**config.mk**
```make
export PLATFORM = ihp-sg13g2
export DESIGN_NAME = lru_tracker
export DESIGN_NICKNAME = d
export VERILOG_FILES = /design/src/rtl/lru_tracker.sv
export SDC_FILE = /design/constraint.sdc
export NUM_CORES = 1
export LEC_CHECK = 0
export BUFFER_PORTS_ARGS = -buffer_cell sg13g2_buf_2
export CORE_UTILIZATION = 42
export DETAILED_ROUTE_END_ITERATION = 8
export PLACE_DENSITY = 0.62
export SYNTH_ARGS = -nofsm -noshare
export SYNTH_HDL_FRONTEND = slang
export SYNTH_SLANG_ARGS = --single-unit
```
**constraint.sdc**
```tcl
create_clock -name clk -period 4 [get_ports clk]
set_input_delay 0.6 -clock clk [delete_from_list [all_inputs] [get_ports clk]]
set_output_delay 0.6 -clock clk [all_outputs]
set_load 0.05 [all_outputs]
```
**src/rtl/lru_tracker.sv**
```systemverilog
// -----------------------------------------------------------------------------
// lru_tracker
//
// True-LRU replacement tracker for a set-associative cache controller. For each
// set it holds a valid vector and a full recency ranking of the ways
// (rank 0 = MRU, NUM_WAYS-1 = LRU). The ranks of one set always form a
// permutation of 0..NUM_WAYS-1. One request is accepted per cycle. The state
// update and the response register on the same edge, so a request always sees
// the effect of every earlier request.
//
// Ports:
//   clk            clock
//   reset          asynchronous, active-high reset
//   req_valid_i    request strobe (never back-pressured)
//   req_op_i       00 NOP, 01 TOUCH, 10 ALLOC, 11 INVALIDATE
//   req_set_i      target set
//   req_way_i      target way for TOUCH / INVALIDATE (ignored for ALLOC)
//   rsp_valid_o    response for the previous cycle's request
//   rsp_way_o      one-hot way selected or affected
//   rsp_way_idx_o  binary index of rsp_way_o
//   rsp_hit_o      TOUCH landed on a valid way
//   rsp_evict_o    ALLOC replaced a valid way
//   set_full_o     all ways of the responded set valid after the operation
// -----------------------------------------------------------------------------
module lru_tracker #(
  parameter int NUM_WAYS = 4,
  parameter int NUM_SETS = 8,
  parameter int WAY_W    = $clog2(NUM_WAYS),
  parameter int SET_W    = (NUM_SETS > 1) ? $clog2(NUM_SETS) : 1
) (
  input  logic                clk,
  input  logic                reset,
  input  logic                req_valid_i,
  input  logic [1:0]          req_op_i,
  input  logic [SET_W-1:0]    req_set_i,
  input  logic [WAY_W-1:0]    req_way_i,
  output logic                rsp_valid_o,
  output logic [NUM_WAYS-1:0] rsp_way_o,
  output logic [WAY_W-1:0]    rsp_way_idx_o,
  output logic                rsp_hit_o,
  output logic                rsp_evict_o,
  output logic                set_full_o
);

  localparam logic [1:0] OP_NOP   = 2'b00;
  localparam logic [1:0] OP_TOUCH = 2'b01;
  localparam logic [1:0] OP_ALLOC = 2'b10;
  localparam logic [1:0] OP_INVAL = 2'b11;

  localparam logic [WAY_W-1:0] RANK_MRU = '0;
  localparam logic [WAY_W-1:0] RANK_LRU = WAY_W'(NUM_WAYS - 1);

  // ---------------------------------------------------------------------------
  // Per-set state
  // ---------------------------------------------------------------------------
  logic [NUM_WAYS-1:0] valid_q [NUM_SETS];
  logic [WAY_W-1:0]    rank_q  [NUM_SETS][NUM_WAYS];

  // ---------------------------------------------------------------------------
  // Request decode
  // ---------------------------------------------------------------------------
  logic accept;
  logic is_touch;
  logic is_alloc;
  logic is_inval;

  assign accept   = req_valid_i && (req_op_i != OP_NOP);
  assign is_touch = accept && (req_op_i == OP_TOUCH);
  assign is_alloc = accept && (req_op_i == OP_ALLOC);
  assign is_inval = accept && (req_op_i == OP_INVAL);

  // ---------------------------------------------------------------------------
  // Read the addressed set
  // ---------------------------------------------------------------------------
  logic [NUM_WAYS-1:0] cur_valid;
  logic [WAY_W-1:0]    cur_rank [NUM_WAYS];

  always_comb begin
    cur_valid = valid_q[req_set_i];
    for (int i = 0; i < NUM_WAYS; i++) begin
      cur_rank[i] = rank_q[req_set_i][i];
    end
  end

  // ---------------------------------------------------------------------------
  // Victim selection: lowest-index invalid way, else the way ranked LRU
  // ---------------------------------------------------------------------------
  logic             have_invalid;
  logic [WAY_W-1:0] inv_idx;
  logic [WAY_W-1:0] lru_idx;

  always_comb begin
    have_invalid = 1'b0;
    inv_idx      = '0;
    // Scan downward so the last hit (lowest index) wins.
    for (int i = NUM_WAYS - 1; i >= 0; i--) begin
      if (!cur_valid[i]) begin
        have_invalid = 1'b1;
        inv_idx      = WAY_W'(i);
      end
    end
  end

  always_comb begin
    lru_idx = '0;
    // Exactly one way carries the LRU rank because ranks are a permutation.
    for (int i = 0; i < NUM_WAYS; i++) begin
      if (cur_rank[i] == RANK_LRU) begin
        lru_idx = WAY_W'(i);
      end
    end
  end

  // ---------------------------------------------------------------------------
  // Target way and its current state
  // ---------------------------------------------------------------------------
  logic [WAY_W-1:0]    tgt_way;
  logic                tgt_valid;
  logic [WAY_W-1:0]    tgt_rank;
  logic [NUM_WAYS-1:0] tgt_onehot;
  logic                do_promote;
  logic                do_demote;

  assign tgt_way    = is_alloc ? (have_invalid ? inv_idx : lru_idx) : req_way_i;
  assign tgt_valid  = cur_valid[tgt_way];
  assign tgt_rank   = cur_rank[tgt_way];
  assign tgt_onehot = {{(NUM_WAYS-1){1'b0}}, 1'b1} << tgt_way;

  // A TOUCH on an invalid way leaves the ranking alone; INVALIDATE demotes
  // even an already-invalid way so it stays first in line for reuse.
  assign do_promote = is_alloc || (is_touch && tgt_valid);
  assign do_demote  = is_inval;

  // ---------------------------------------------------------------------------
  // Next state of the addressed set
  // ---------------------------------------------------------------------------
  logic [NUM_WAYS-1:0] nxt_valid;
  logic [WAY_W-1:0]    nxt_rank [NUM_WAYS];

  always_comb begin
    nxt_valid = cur_valid;
    if (is_alloc) nxt_valid[tgt_way] = 1'b1;
    if (is_inval) nxt_valid[tgt_way] = 1'b0;
  end

  always_comb begin
    for (int i = 0; i < NUM_WAYS; i++) begin
      nxt_rank[i] = cur_rank[i];
      if (do_promote) begin
        if (WAY_W'(i) == tgt_way) begin
          nxt_rank[i] = RANK_MRU;
        end else if (cur_rank[i] < tgt_rank) begin
          nxt_rank[i] = cur_rank[i] + 1'b1;
        end
      end else if (do_demote) begin
        if (WAY_W'(i) == tgt_way) begin
          nxt_rank[i] = RANK_LRU;
        end else if (cur_rank[i] > tgt_rank) begin
          nxt_rank[i] = cur_rank[i] - 1'b1;
        end
      end
    end
  end

  // ---------------------------------------------------------------------------
  // State and response registers
  // ---------------------------------------------------------------------------
  always_ff @(posedge clk or posedge reset) begin
    if (reset) begin
      for (int s = 0; s < NUM_SETS; s++) begin
        valid_q[s] <= '0;
        for (int w = 0; w < NUM_WAYS; w++) begin
          rank_q[s][w] <= WAY_W'(w);
        end
      end
      rsp_valid_o   <= 1'b0;
      rsp_way_o     <= '0;
      rsp_way_idx_o <= '0;
      rsp_hit_o     <= 1'b0;
      rsp_evict_o   <= 1'b0;
      set_full_o    <= 1'b0;
    end else begin
      if (accept) begin
        valid_q[req_set_i] <= nxt_valid;
        for (int w = 0; w < NUM_WAYS; w++) begin
          rank_q[req_set_i][w] <= nxt_rank[w];
        end
      end
      rsp_valid_o   <= accept;
      rsp_way_o     <= accept ? tgt_onehot : '0;
      rsp_way_idx_o <= accept ? tgt_way : '0;
      rsp_hit_o     <= is_touch && tgt_valid;
      rsp_evict_o   <= is_alloc && !have_invalid;
      set_full_o    <= accept && (&nxt_valid);
    end
  end

endmodule

```
; ---- Word level (Yosys, flattened, before mapping)
; Cells that the tools add are included.
[word_totals]
regBits = 106
in_bits = 10
output_inout_bits = 10
word_cells = 165
[op_classes]
add_sub_neg = 8
n_lt_le_gt_ge = 13
n_eq_ne = 9
shifts = 1
n_mux = 69
bitwise = 5
n_reduce_logical = 14
[op_table]
columns = cell, n
row1 = $bwmux 64, 4
row2 = $demux 8 s3, 4
row3 = $mux 2, 36
row4 = $bwmux 32, 1
row5 = $mux 4, 7
row6 = $bmux 8 s3, 1
row7 = $mux 8, 3
row8 = $bmux 4 s3, 1
row9 = $demux 4 s3, 1
row10 = $eq 2x2->1 const B, 5
row11 = $logic_and 1x1->1, 9
row12 = $add 2x1->2 const B, 4
row13 = $gt 2x2->1, 4
row14 = $lt 2x2->1, 4
row15 = $sub 2x1->2 const B, 4
row16 = $mux 1, 7
row17 = $mux 6, 1
row18 = $and 4x4->4, 1
row19 = $bmux 2 s2, 1
row20 = $eq 2x2->1 const A, 2
row21 = $ge 4x4->1 const B, 1
row22 = $lt 4x1->1 const B, 1
row23 = $not 3->4, 1
row24 = $not 4->4, 1
row25 = other kinds (15), 15

; ---- Depth between registers and ports, before layout
; Gate-level depths: netlist of run 1.
[depth]
ltp_word = 23
mapped_depth = 19
depth_no_buf = 11

; ---- Worst setup path after synthesis of run 1
; OpenSTA, ideal clock, no wires.
[synth_timing]
path_kind = input-to-reg
start = input req_set_i[0]
end = register rank_q[4] in the netlist's numbering
setup_time_ns = 0.127
arrival_time_ns = 2.421
required_ns = 3.873
slack_ns = 1.452
path_stages = 16
path_buffers = 5
cell_sequence = buf_16 > buf_16 > buf_4 > mux2_1 > a221oi_1 > a21o_1 > nor2b_2 > nor2_1 > a221oi_1 > and4_2 > a21oi_2 > a221oi_1 > buf_4 > a22oi_1 > buf_4 > a22oi_1
[synth_between]
elab_chain_len = 23
word_cells_on_any_way = 87
classes_between = 8 x add/sub / 10 x order compare / 6 x eq/ne / 57 x mux / 2 x bitwise / 4 x reduce/logical
[synth_lines]
columns = item, line_no
row1 = start: declaration, 35  ; input logic [SET_W-1:0] req_set_i,
row2 = $not 3->4 (implied by the code) *, "79, 81, 186"
row3 = $bmux 8 s3 / $bmux 4 s3 (equally long branches), "81, 79"
row4 = $mux 8 (implied by the code) / $mux 4 (equally long branches) (2 in a row), "81, 79"
row5 = $eq 2x2->1 (tied with other cells), 108  ; if (cur_rank[i] == RANK_LRU) begin
row6 = $mux 1 (tied with other cells), 108
row7 = $mux 2 (tied with other cells) (2 in a row), 108
row8 = $mux 2 (2 in a row), 124  ; assign tgt_way = is_alloc ? (have_invalid ? inv_idx : lru_idx) : req_way_i;
row9 = $not 2->3 (implied by the code), 126  ; assign tgt_rank = cur_rank[tgt_way];
row10 = $bmux 2 s2, 126
row11 = $mux 2 (implied by the code) (2 in a row), 126
row12 = $gt 2x2->1, 158  ; end else if (cur_rank[i] > tgt_rank) begin
row13 = $mux 2, 158
row14 = $mux 2, 156  ; if (WAY_W'(i) == tgt_way) begin
row15 = $mux 2, 155  ; end else if (do_demote) begin
row16 = $mux 2, 149  ; if (do_promote) begin
row17 = $bwmux 64 (3 in a row), 186  ; rank_q[req_set_i][w] <= nxt_rank[w];
row18 = $bwmux 64 *, 186
row19 = end signal: indexed assignment, 173  ; rank_q[s][w] <= WAY_W'(w);
row20 = end signal: indexed assignment, 186
row21 = end: declaration, 57  ; logic [WAY_W-1:0] rank_q [NUM_SETS][NUM_WAYS];
; Mark *: on every way between the ends. The rest lies on a longest branch, timed or not. The select of a mux whose other input is x is not followed.
; A chain may end at the register's enable or synchronous reset.

; ---- Worst setup path after layout of run 1
[layout_timing]
start = input req_set_i[2]
end = register rank_q[26] in the netlist's numbering
; The elaborated chain is that of the path after synthesis.

==> results list, run 1 <==
* Result of the run: finished, violations left
- The final reports fail on max-fanout violations.
- Synthesized area per cell: 16.52 um^2
- The cell that appears most often on the critical path is sg13g2_buf_1.
* Cell accounting for the most synthesized area: sg13g2_dfrbpq_1
- Post-synthesis net count: 707
- All-Layer GR Usage: 0.08159
- Worst Tran Pin Value: 501.7 ps
- Routed via count: 5406
- Synthesis instantiated 39 different standard cells from the library.
- In this run the clock root is driven by a sg13g2_buf_8.
- Derived from the worst setup path, the maximum achievable clock frequency is 301.3 MHz.
- Of the total power, the share spent switching nets is 0.2359.
- Clock tree synthesis inserted a total of 17 buffers.
* Bufs and invs on worst path: 5
- Share of layout cells above drive strength 1: 0.07557
* Final setup fails: 0
- Cells after synthesis: 697
- Wires add up to 23940 um.
- Unrepaired setup endpoints after global routing: no
* Endpoint class of the critical path: register
- The tool flagged a number of max-cap violations equal to 0.
* Clock transition at the registers of the reported paths: 30 ps
- Critical Path Max Stage Delay: 360 ps
- Measured along the y axis, the die boundary spans 200.6 um.
- Worst path setup slack after routing: 681.1 ps
- Main area contributors after synthesis: sg13g2_dfrbpq_1 (45%), sg13g2_mux2_1 (8.0%), sg13g2_o21ai_1 (5.4%), sg13g2_a21oi_1 (4.3%), sg13g2_nand2_1 (4.1%)
- Tapcells inserted: 0
- At the worst endpoint, the arrival time is 3480 ps.
* Cell area after synthesis: 11510 um^2
- LEAKAGE: 0.9882 uW
- Data on the critical path is required at its endpoint by 4160 ps.
- Number of DRC violations after detailed routing: 0
- The detail route stage leaves a number of antenna-violating nets equal to 0.
* Launch point of the worst reg-to-reg path: valid_q[11]
* Die W: 200.6 um
- For this design the total switching power over the nets is 855.2 uW.
- Full die area: 40220 um^2
- Synth warnings: 1
* P_int: 2769 uW
- Sequential fraction of the synthesis area: 0.4511
- In the finished design, the share of the clock period the worst path needs comes to 0.8297.
- From synthesis to final layout, the design area changed by 5.547%.
- I/O Buffers: 19
* TritonCTS clock tree: done
* Largest vdd supply drop: 3.298 mV
- Top-level port count: 20
- Total congestion overflow: 0
* Area of the core: 26840 um^2
* Wirelength per Cell: 32.31 um
- Number of max-fanout violations in the final report: 1
* Number of failing hold endpoints at the final stage: 0
- Grouping stages by cell kind, the critical path spends the most delay in compound AO/OA/AOI/OAI gates.
* Clock latency of the later-clocked register in the worst-skew pair: 310 ps
* Clock Path Buffers: 2
* Launch instance of the worst min-delay path: valid_q[17]
* Critical path launch point: req_set_i[2]
- The final number of max-transition violations was 0.
- The initial antenna violation count was 0.
* Total of cells resized after clock tree synthesis: 0
- For this configuration, the core starts out at a cell density of 0.4289.
* Portion of total power attributed to the clock network: 0.254
- Routability-driven placement finished with a final weighted congestion of 0.4822.
* Category of the worst setup path launch point: primary input
- Using the TritonRoute via totals, the vias-per-cell ratio works out to 7.296.
- The path class of the tightest hold or removal check is reg2reg.
* Clock tree skew after final layout: 9.029 ps
* TNS Setup: 0 ps
* Pwr per Cell Area: 298.3 nW/um^2
- Number of global-route vias before repair: 5438
- Number of placement rows: 43
* Sequence of cells on the critical path: buf_2 -> buf_1 -> buf_1 -> buf_1 -> mux4_1 -> and2_1 -> a21o_1 -> o21ai_1 -> nand3_1 -> a21oi_1 -> buf_1 -> a221oi_1 -> nor3_1 -> o21ai_1 -> a22oi_1 -> a21oi_1
- Sequential cell fraction of total power: 0.542
- The share of synthesized area in the top cell type comes to 0.4511.
- The first global-routing pass estimated 37430 um of wire.
- The first detailed-routing pass ran for 5 iterations.
- Leading register cell type out of synthesis: sg13g2_dfrbpq_1
- In the post-synthesis netlist, the cell with the most instances is sg13g2_dfrbpq_1.
- Worst max-slew margin expressed relative to the limit: 0.7999
- Ranked by instance count, the synthesized netlist is headed by sg13g2_dfrbpq_1 (106), sg13g2_o21ai_1 (68), sg13g2_nand2_1 (65).
- Along the worst path, the maximum fanout reaches 8.
- Largest net degree at the start of global routing: 17
- Clock Sinks: 106
* Setup Fix Bufs, Post-CTS: 0
- Category of the critical setup timing path: in2reg
- Before CTS, the worst setup slack after placement is 445.9 ps.
* Number of buffers inserted for hold repair after clock tree synthesis: 0
- Number of synthesized register bits: 106
- The final layout contains 747 nets.
* Final antenna diode count: 0
- The detailed router finished its first iteration with 403 violations.
* Maximum level of the CTS H-tree: 4
- Min Clock Period, post-route: 3319 ps
- Gate power share: 0.205
* Slowest stage cell on the critical path: sg13g2_a22oi_1
- The HPWL after detailed placement is 18290 um.
metrics by stage:
step,instances,total power [uW],instance area (um^2),hold slack [ps],utilization
after global placement,718,2675,11370,271.2,0.4236
final,741,3625,12150,281.4,0.4527
after global routing,741,3768,12150,299.0,0.4527
after detailed placement,718,2700,11370,277.1,0.4236
after CTS,741,3624,12150,285.5,0.4527
after floorplan,697,2542,11510,260.5,-
cells by family (layout without fill, tap and decap cells):
kind of cell,after synthesis,in the layout,share of synthesized area
buf+inv,105,149,0.09079
simple gates,237,237,0.1806
flops,106,106,0.4511
compound gates,190,190,0.1706
mux,59,59,0.1069
power groups by stage:
stage	Clock, uW	Sequential [uW]	Combinational, uW
after floorplan	0	1950	592
after global placement	0	1970	705
after detailed placement	0	1980	725
after CTS	930	1960	732
after global routing	967	1980	816
final	920	1960	742
path summary, 6_finish.rpt:
path                          endpoint  cells past startpoint  slack (ps)
max                         rank_q[26]                     16         680
min                        valid_q[17]                      2         280
max reg2reg                 rank_q[47]                     13        1290
min reg2reg                valid_q[17]                      2         280
max in group asynchronous   rank_q[33]                      6        2400
min in group asynchronous   rank_q[54]                      2         630
worst min-delay path, stage by stage, from the launching register on:
cell	delay [ps]
sg13g2_dfrbpq_1	180
sg13g2_nand2_1	40
sg13g2_o21ai_1	40
layout by cell type (no fill, tap or decap), types with 16 or more instances in the layout:
cell type / instances
sg13g2_o21ai_1: 68
sg13g2_buf_1: 71
sg13g2_and2_1: 21
sg13g2_buf_2: 22
sg13g2_nor2_1: 52
sg13g2_nor3_1: 19
sg13g2_dfrbpq_1: 106
sg13g2_buf_16: 16
sg13g2_a221oi_1: 24
sg13g2_inv_1: 37
sg13g2_mux2_1: 51
sg13g2_nand3_1: 20
sg13g2_a21oi_1: 55
sg13g2_nand2_1: 65
sg13g2_a22oi_1: 29
routing by layer:
metal | wire length (um) | GRT usage | up-vias
Metal3 | 10960 | 0.1315 | 198
Metal5 | 39 | 0 | -
Metal1 | - | - | 2625
Metal4 | 1074 | 0.0003328 | 5
Metal2 | 11870 | 0.2016 | 2578
flip-flops by register name (all words and copies together), names as in the netlist:
signal	count
set_full_o	1
rsp_way_idx_o	2
rsp_valid_o	1
valid_q	32
rank_q	64
rsp_evict_o	1
rsp_way_o	4
rsp_hit_o	1
final cells by class:
cell class	instances	area [um^2]
clock inverters	6	32.66
clock buffers	17	749.3
repair buffers	93	714.9
inverters	33	186.9
flip-flops and latches	106	5193
multi-input cells	486	5274
fillers	1576	14690
Power figures use the tool's default switching activity.
==> run 2: changes to the inputs <==
--- a/config.mk
+++ b/config.mk
@@ -8,7 +8,7 @@
 export BUFFER_PORTS_ARGS = -buffer_cell sg13g2_buf_2
 export CORE_UTILIZATION = 42
 export DETAILED_ROUTE_END_ITERATION = 8
-export PLACE_DENSITY = 0.62
+export PLACE_DENSITY = 0.64
 export SYNTH_ARGS = -nofsm -noshare
 export SYNTH_HDL_FRONTEND = slang
 export SYNTH_SLANG_ARGS = --single-unit
==> constraint.sdc (replaced) <==
create_clock -name clk -period 2.8 [get_ports clk]
set_input_delay 0.42 -clock clk [delete_from_list [all_inputs] [get_ports clk]]
set_output_delay 0.42 -clock clk [all_outputs]
set_load 0.05 [all_outputs]
==> results list, run 2 (same netlist as run 1, synthesis figures left out) <==
- Result of the run: finished, violations left (unchanged)
- Failing checks: max-fanout violations (unchanged).
- Pwr per Cell Area: 417.7 nW/um^2 (was 298.3 nW/um^2)
- Clock Sinks: 106 (unchanged)
* Wirelength per Cell: 30.49 um (was 32.31 um)
- Worst-case setup slack after placement: -127.9 ps (was 445.9 ps)
* Delay-heaviest family, CP: compound AO/OA/AOI/OAI gates (unchanged)
- The register clock-pin slew on the reported worst setup and hold paths was 30 ps (about the same).
- The area added between synthesis and finish was 8.920% (was 5.547%).
- The die area is 40220 um^2 (unchanged).
* Tapcells inserted: 0 (unchanged)
* Antenna violations before repair: 0 (unchanged)
- The final worst clock skew was 9.733 ps (was 9.029 ps).
* Unrepaired setup endpoints after global routing: yes (was no)
- Final antenna diode count: 0 (unchanged)
- Final setup fails: 0 (unchanged)
* Endpoint class of the critical path: register (unchanged)
* Category of the worst setup path launch point: primary input (unchanged)
- The standard cell with the maximum stage delay on the critical path is sg13g2_a21o_1 (was sg13g2_a22oi_1).
* Routed length on Metal2: 11350 um (was 11870 um)
- Placed cells: 751 (was 718)
- The reg-to-reg setup timing slack was 350 ps (was 1290 ps).
* Largest vdd supply drop: 6.830 mV (was 3.298 mV)
- Largest register by flop count: rank_q (unchanged)
* Biggest regs: rank_q (64), valid_q (32), rsp_way_o (4) (unchanged)
- Critical path arrival: 2830 ps (was 3480 ps)
- The source of the critical timing path is req_set_i[0] (was req_set_i[2]).
- Sequence of cells on the critical path: buf_2 -> buf_1 -> buf_2 -> buf_1 -> nor2_1 -> a221oi_1 -> a21oi_1 -> nor3_2 -> a21o_1 -> a21oi_1 -> a21o_1 -> a221oi_1 -> buf_2 -> a21oi_1 -> a22oi_1 (was buf_2 -> buf_1 -> buf_1 -> buf_1 -> mux4_1 -> and2_1 -> a21o_1 -> o21ai_1 -> nand3_1 -> a21oi_1 -> buf_1 -> a221oi_1 -> nor3_1 -> o21ai_1 -> a22oi_1 -> a21oi_1)
- The number of setup buffers added after CTS came to 0 (unchanged).
- Routed via count: 5473 (was 5406)
- The chip height was 200.6 um (unchanged).
- Number of placement rows: 43 (unchanged)
- The count of H-tree levels built during CTS was 4 (unchanged).
- Total congestion overflow: 0 (unchanged)
- Detailed router's first-iteration violation count: 388 (was 403)
- Of the available clock period, the critical path in the final layout requires 0.9560.
- Detailed Routing Iterations Pass 1: 4 (was 5)
- Cell Count, Final, Fillers Out: 774 (was 741)
- Design Power: 5238 uW (was 3625 uW)
* Launch point of the worst reg-to-reg path: valid_q[1] (was valid_q[11])
* Worst path setup slack after routing: 123.1 ps (was 681.1 ps)
- The maximum clock insertion buffer count came to 2 (unchanged).
- The routed length on Metal4 was 1003 um (was 1074 um).
* Top layer in use: Metal5 (unchanged)
- The final standard cell utilization of the core came to 0.4672 (was 0.4527).
- Maximum clock frequency: 373.6 MHz
- Levels on crit path: 15 (was 16)
- The core box area was 26840 um^2 (unchanged).
- The vias per cell came to 7.071 (was 7.296).
* Reg2Reg Depth: 13 (unchanged)
* Number of failing hold endpoints at the final stage: 0 (unchanged)
- Total half-perimeter wirelength after legalization and detailed placement: 18170 um (was 18290 um)
- The number of flip-flops in the largest register is 64 (unchanged).
- The accumulated negative setup slack is 0 ps (unchanged).
* Number of DRC violations after detailed routing: 0 (unchanged)
* Min Clock Period, post-route: 2677 ps
- LEAKAGE: 0.9689 uW (was 0.9882 uW)
- The delay of the slowest cell on the worst path was 280 ps (was 360 ps).
- Most used cells in the layout excluding fill and tap cells: sg13g2_dfrbpq_1 (106), sg13g2_buf_1 (85), sg13g2_o21ai_1 (68) (was sg13g2_dfrbpq_1 (106), sg13g2_buf_1 (71), sg13g2_o21ai_1 (68)).
* Gpl congestion: 0.4920 (was 0.4822)
- Critical Path Fanout Max: 8 (unchanged)
- End of the worst register-to-register path: rank_q[22] (was rank_q[47])
* Worst max-slew margin expressed relative to the limit: 0.7680 (was 0.7999)
- Category of the critical setup timing path: in2reg (unchanged)
* Share of layout cells above drive strength 1: 0.09948 (was 0.07557)
* Routed wire length: 23600 um (was 23940 um)
- The global-route usage over all layers came to 0.08157 (was 0.08159).
- The number of CTS-inserted buffers is 17 (unchanged).
* Routed wl Metal3: 11230 um (was 10960 um)
* Clk Tree Root Cell: sg13g2_buf_8 (unchanged)
* Max-cap check violation count: 0 (unchanged)
- Last element of the critical path: rank_q[22] (was rank_q[26])
* Data required, critical path: 2960 ps (was 4160 ps)
- The number of global-route vias before repair came to 5563 (was 5438).
* Worst Tran Pin Value: 581.8 ps (was 501.7 ps)
* Largest net degree at the start of global routing: 17 (unchanged)
- Clock latency of the later-clocked register in the worst-skew pair: 300 ps (was 310 ps)
- The final number of max-transition violations was 0 (unchanged).
- Post-route antenna net violation count: 0 (unchanged)
- Initial standard-cell utilization of the core: 0.4289 (unchanged)
- The horizontal die dimension came to 200.6 um (unchanged).
* Number of max-fanout violations in the final report: 1 (unchanged)
- Most common cell after layout, fill and taps aside: sg13g2_dfrbpq_1 (unchanged)
- The buffering stage count on the worst path with inverters included came to 5 (unchanged).
- The net count reported at finish is 780 (was 747).
- Class of the worst hold path: reg2reg (unchanged)
* Global-route wire length before repair: 37810 um (was 37430 um)
- The TritonCTS clock tree was done (unchanged).
- I/O Buffers: 19 (unchanged)
- Top-level port count: 20 (unchanged)
[run 2: tightest hold or removal path, delay by kind of cell (launching register included)]
kind,cells,cell delay [ps]
and+or+nand+nor,1,40
DFF,1,180
AOI/OAI and AO/OA,1,40
[run 2: layout make-up]
class	count	area, um^2
clock buffers	17	749.3
clock inverters	6	32.66
fillers	1563	14300
repair buffers	126	1096
inverters	33	186.9
flip-flops and latches	106	5193
multi-input cells	486	5282
[run 2: worst min-delay path by stage]
| stage | from | end | slack (ps) | cells after the start |
|---|---|---|---|---|
| after global placement | valid_q[15] | valid_q[15] | 270 | 2 |
| after detailed placement | valid_q[11] | valid_q[11] | 280 | 2 |
| final | valid_q[5] | valid_q[5] | 280 | 2 |
| after floorplan | valid_q[11] | valid_q[11] | 260 | 2 |
| after CTS | valid_q[11] | valid_q[11] | 280 | 2 |
| after global routing | valid_q[11] | valid_q[11] | 290 | 2 |
[run 2: layer usage]
metal	global-route usage	vias up
Metal5	0	-
Metal4	0.001553	2
Metal3	0.1386	163
Metal2	0.1911	2610
Metal1	-	2698
[run 2: per-stage QoR]
step | hold slack (ps) | area [um^2]
final | 283.1 | 12540
after global routing | 293.9 | 12540
after CTS | 283.8 | 12530
after detailed placement | 275.4 | 11750
after global placement | 271.9 | 11750
after floorplan | 260.5 | 11510
[run 2: report_power, final]
part	total, uW	switching, uW	internal, uW
logic	1120	630	492
registers	2810	153	2650
clock network	1310	446	861
total	5240	1230	4010
[run 2: timing repair]
action	4_1_cts	5_1_grt
resized for setup	0	2
setup endpoints to repair	0	13
hold buffers	0	0
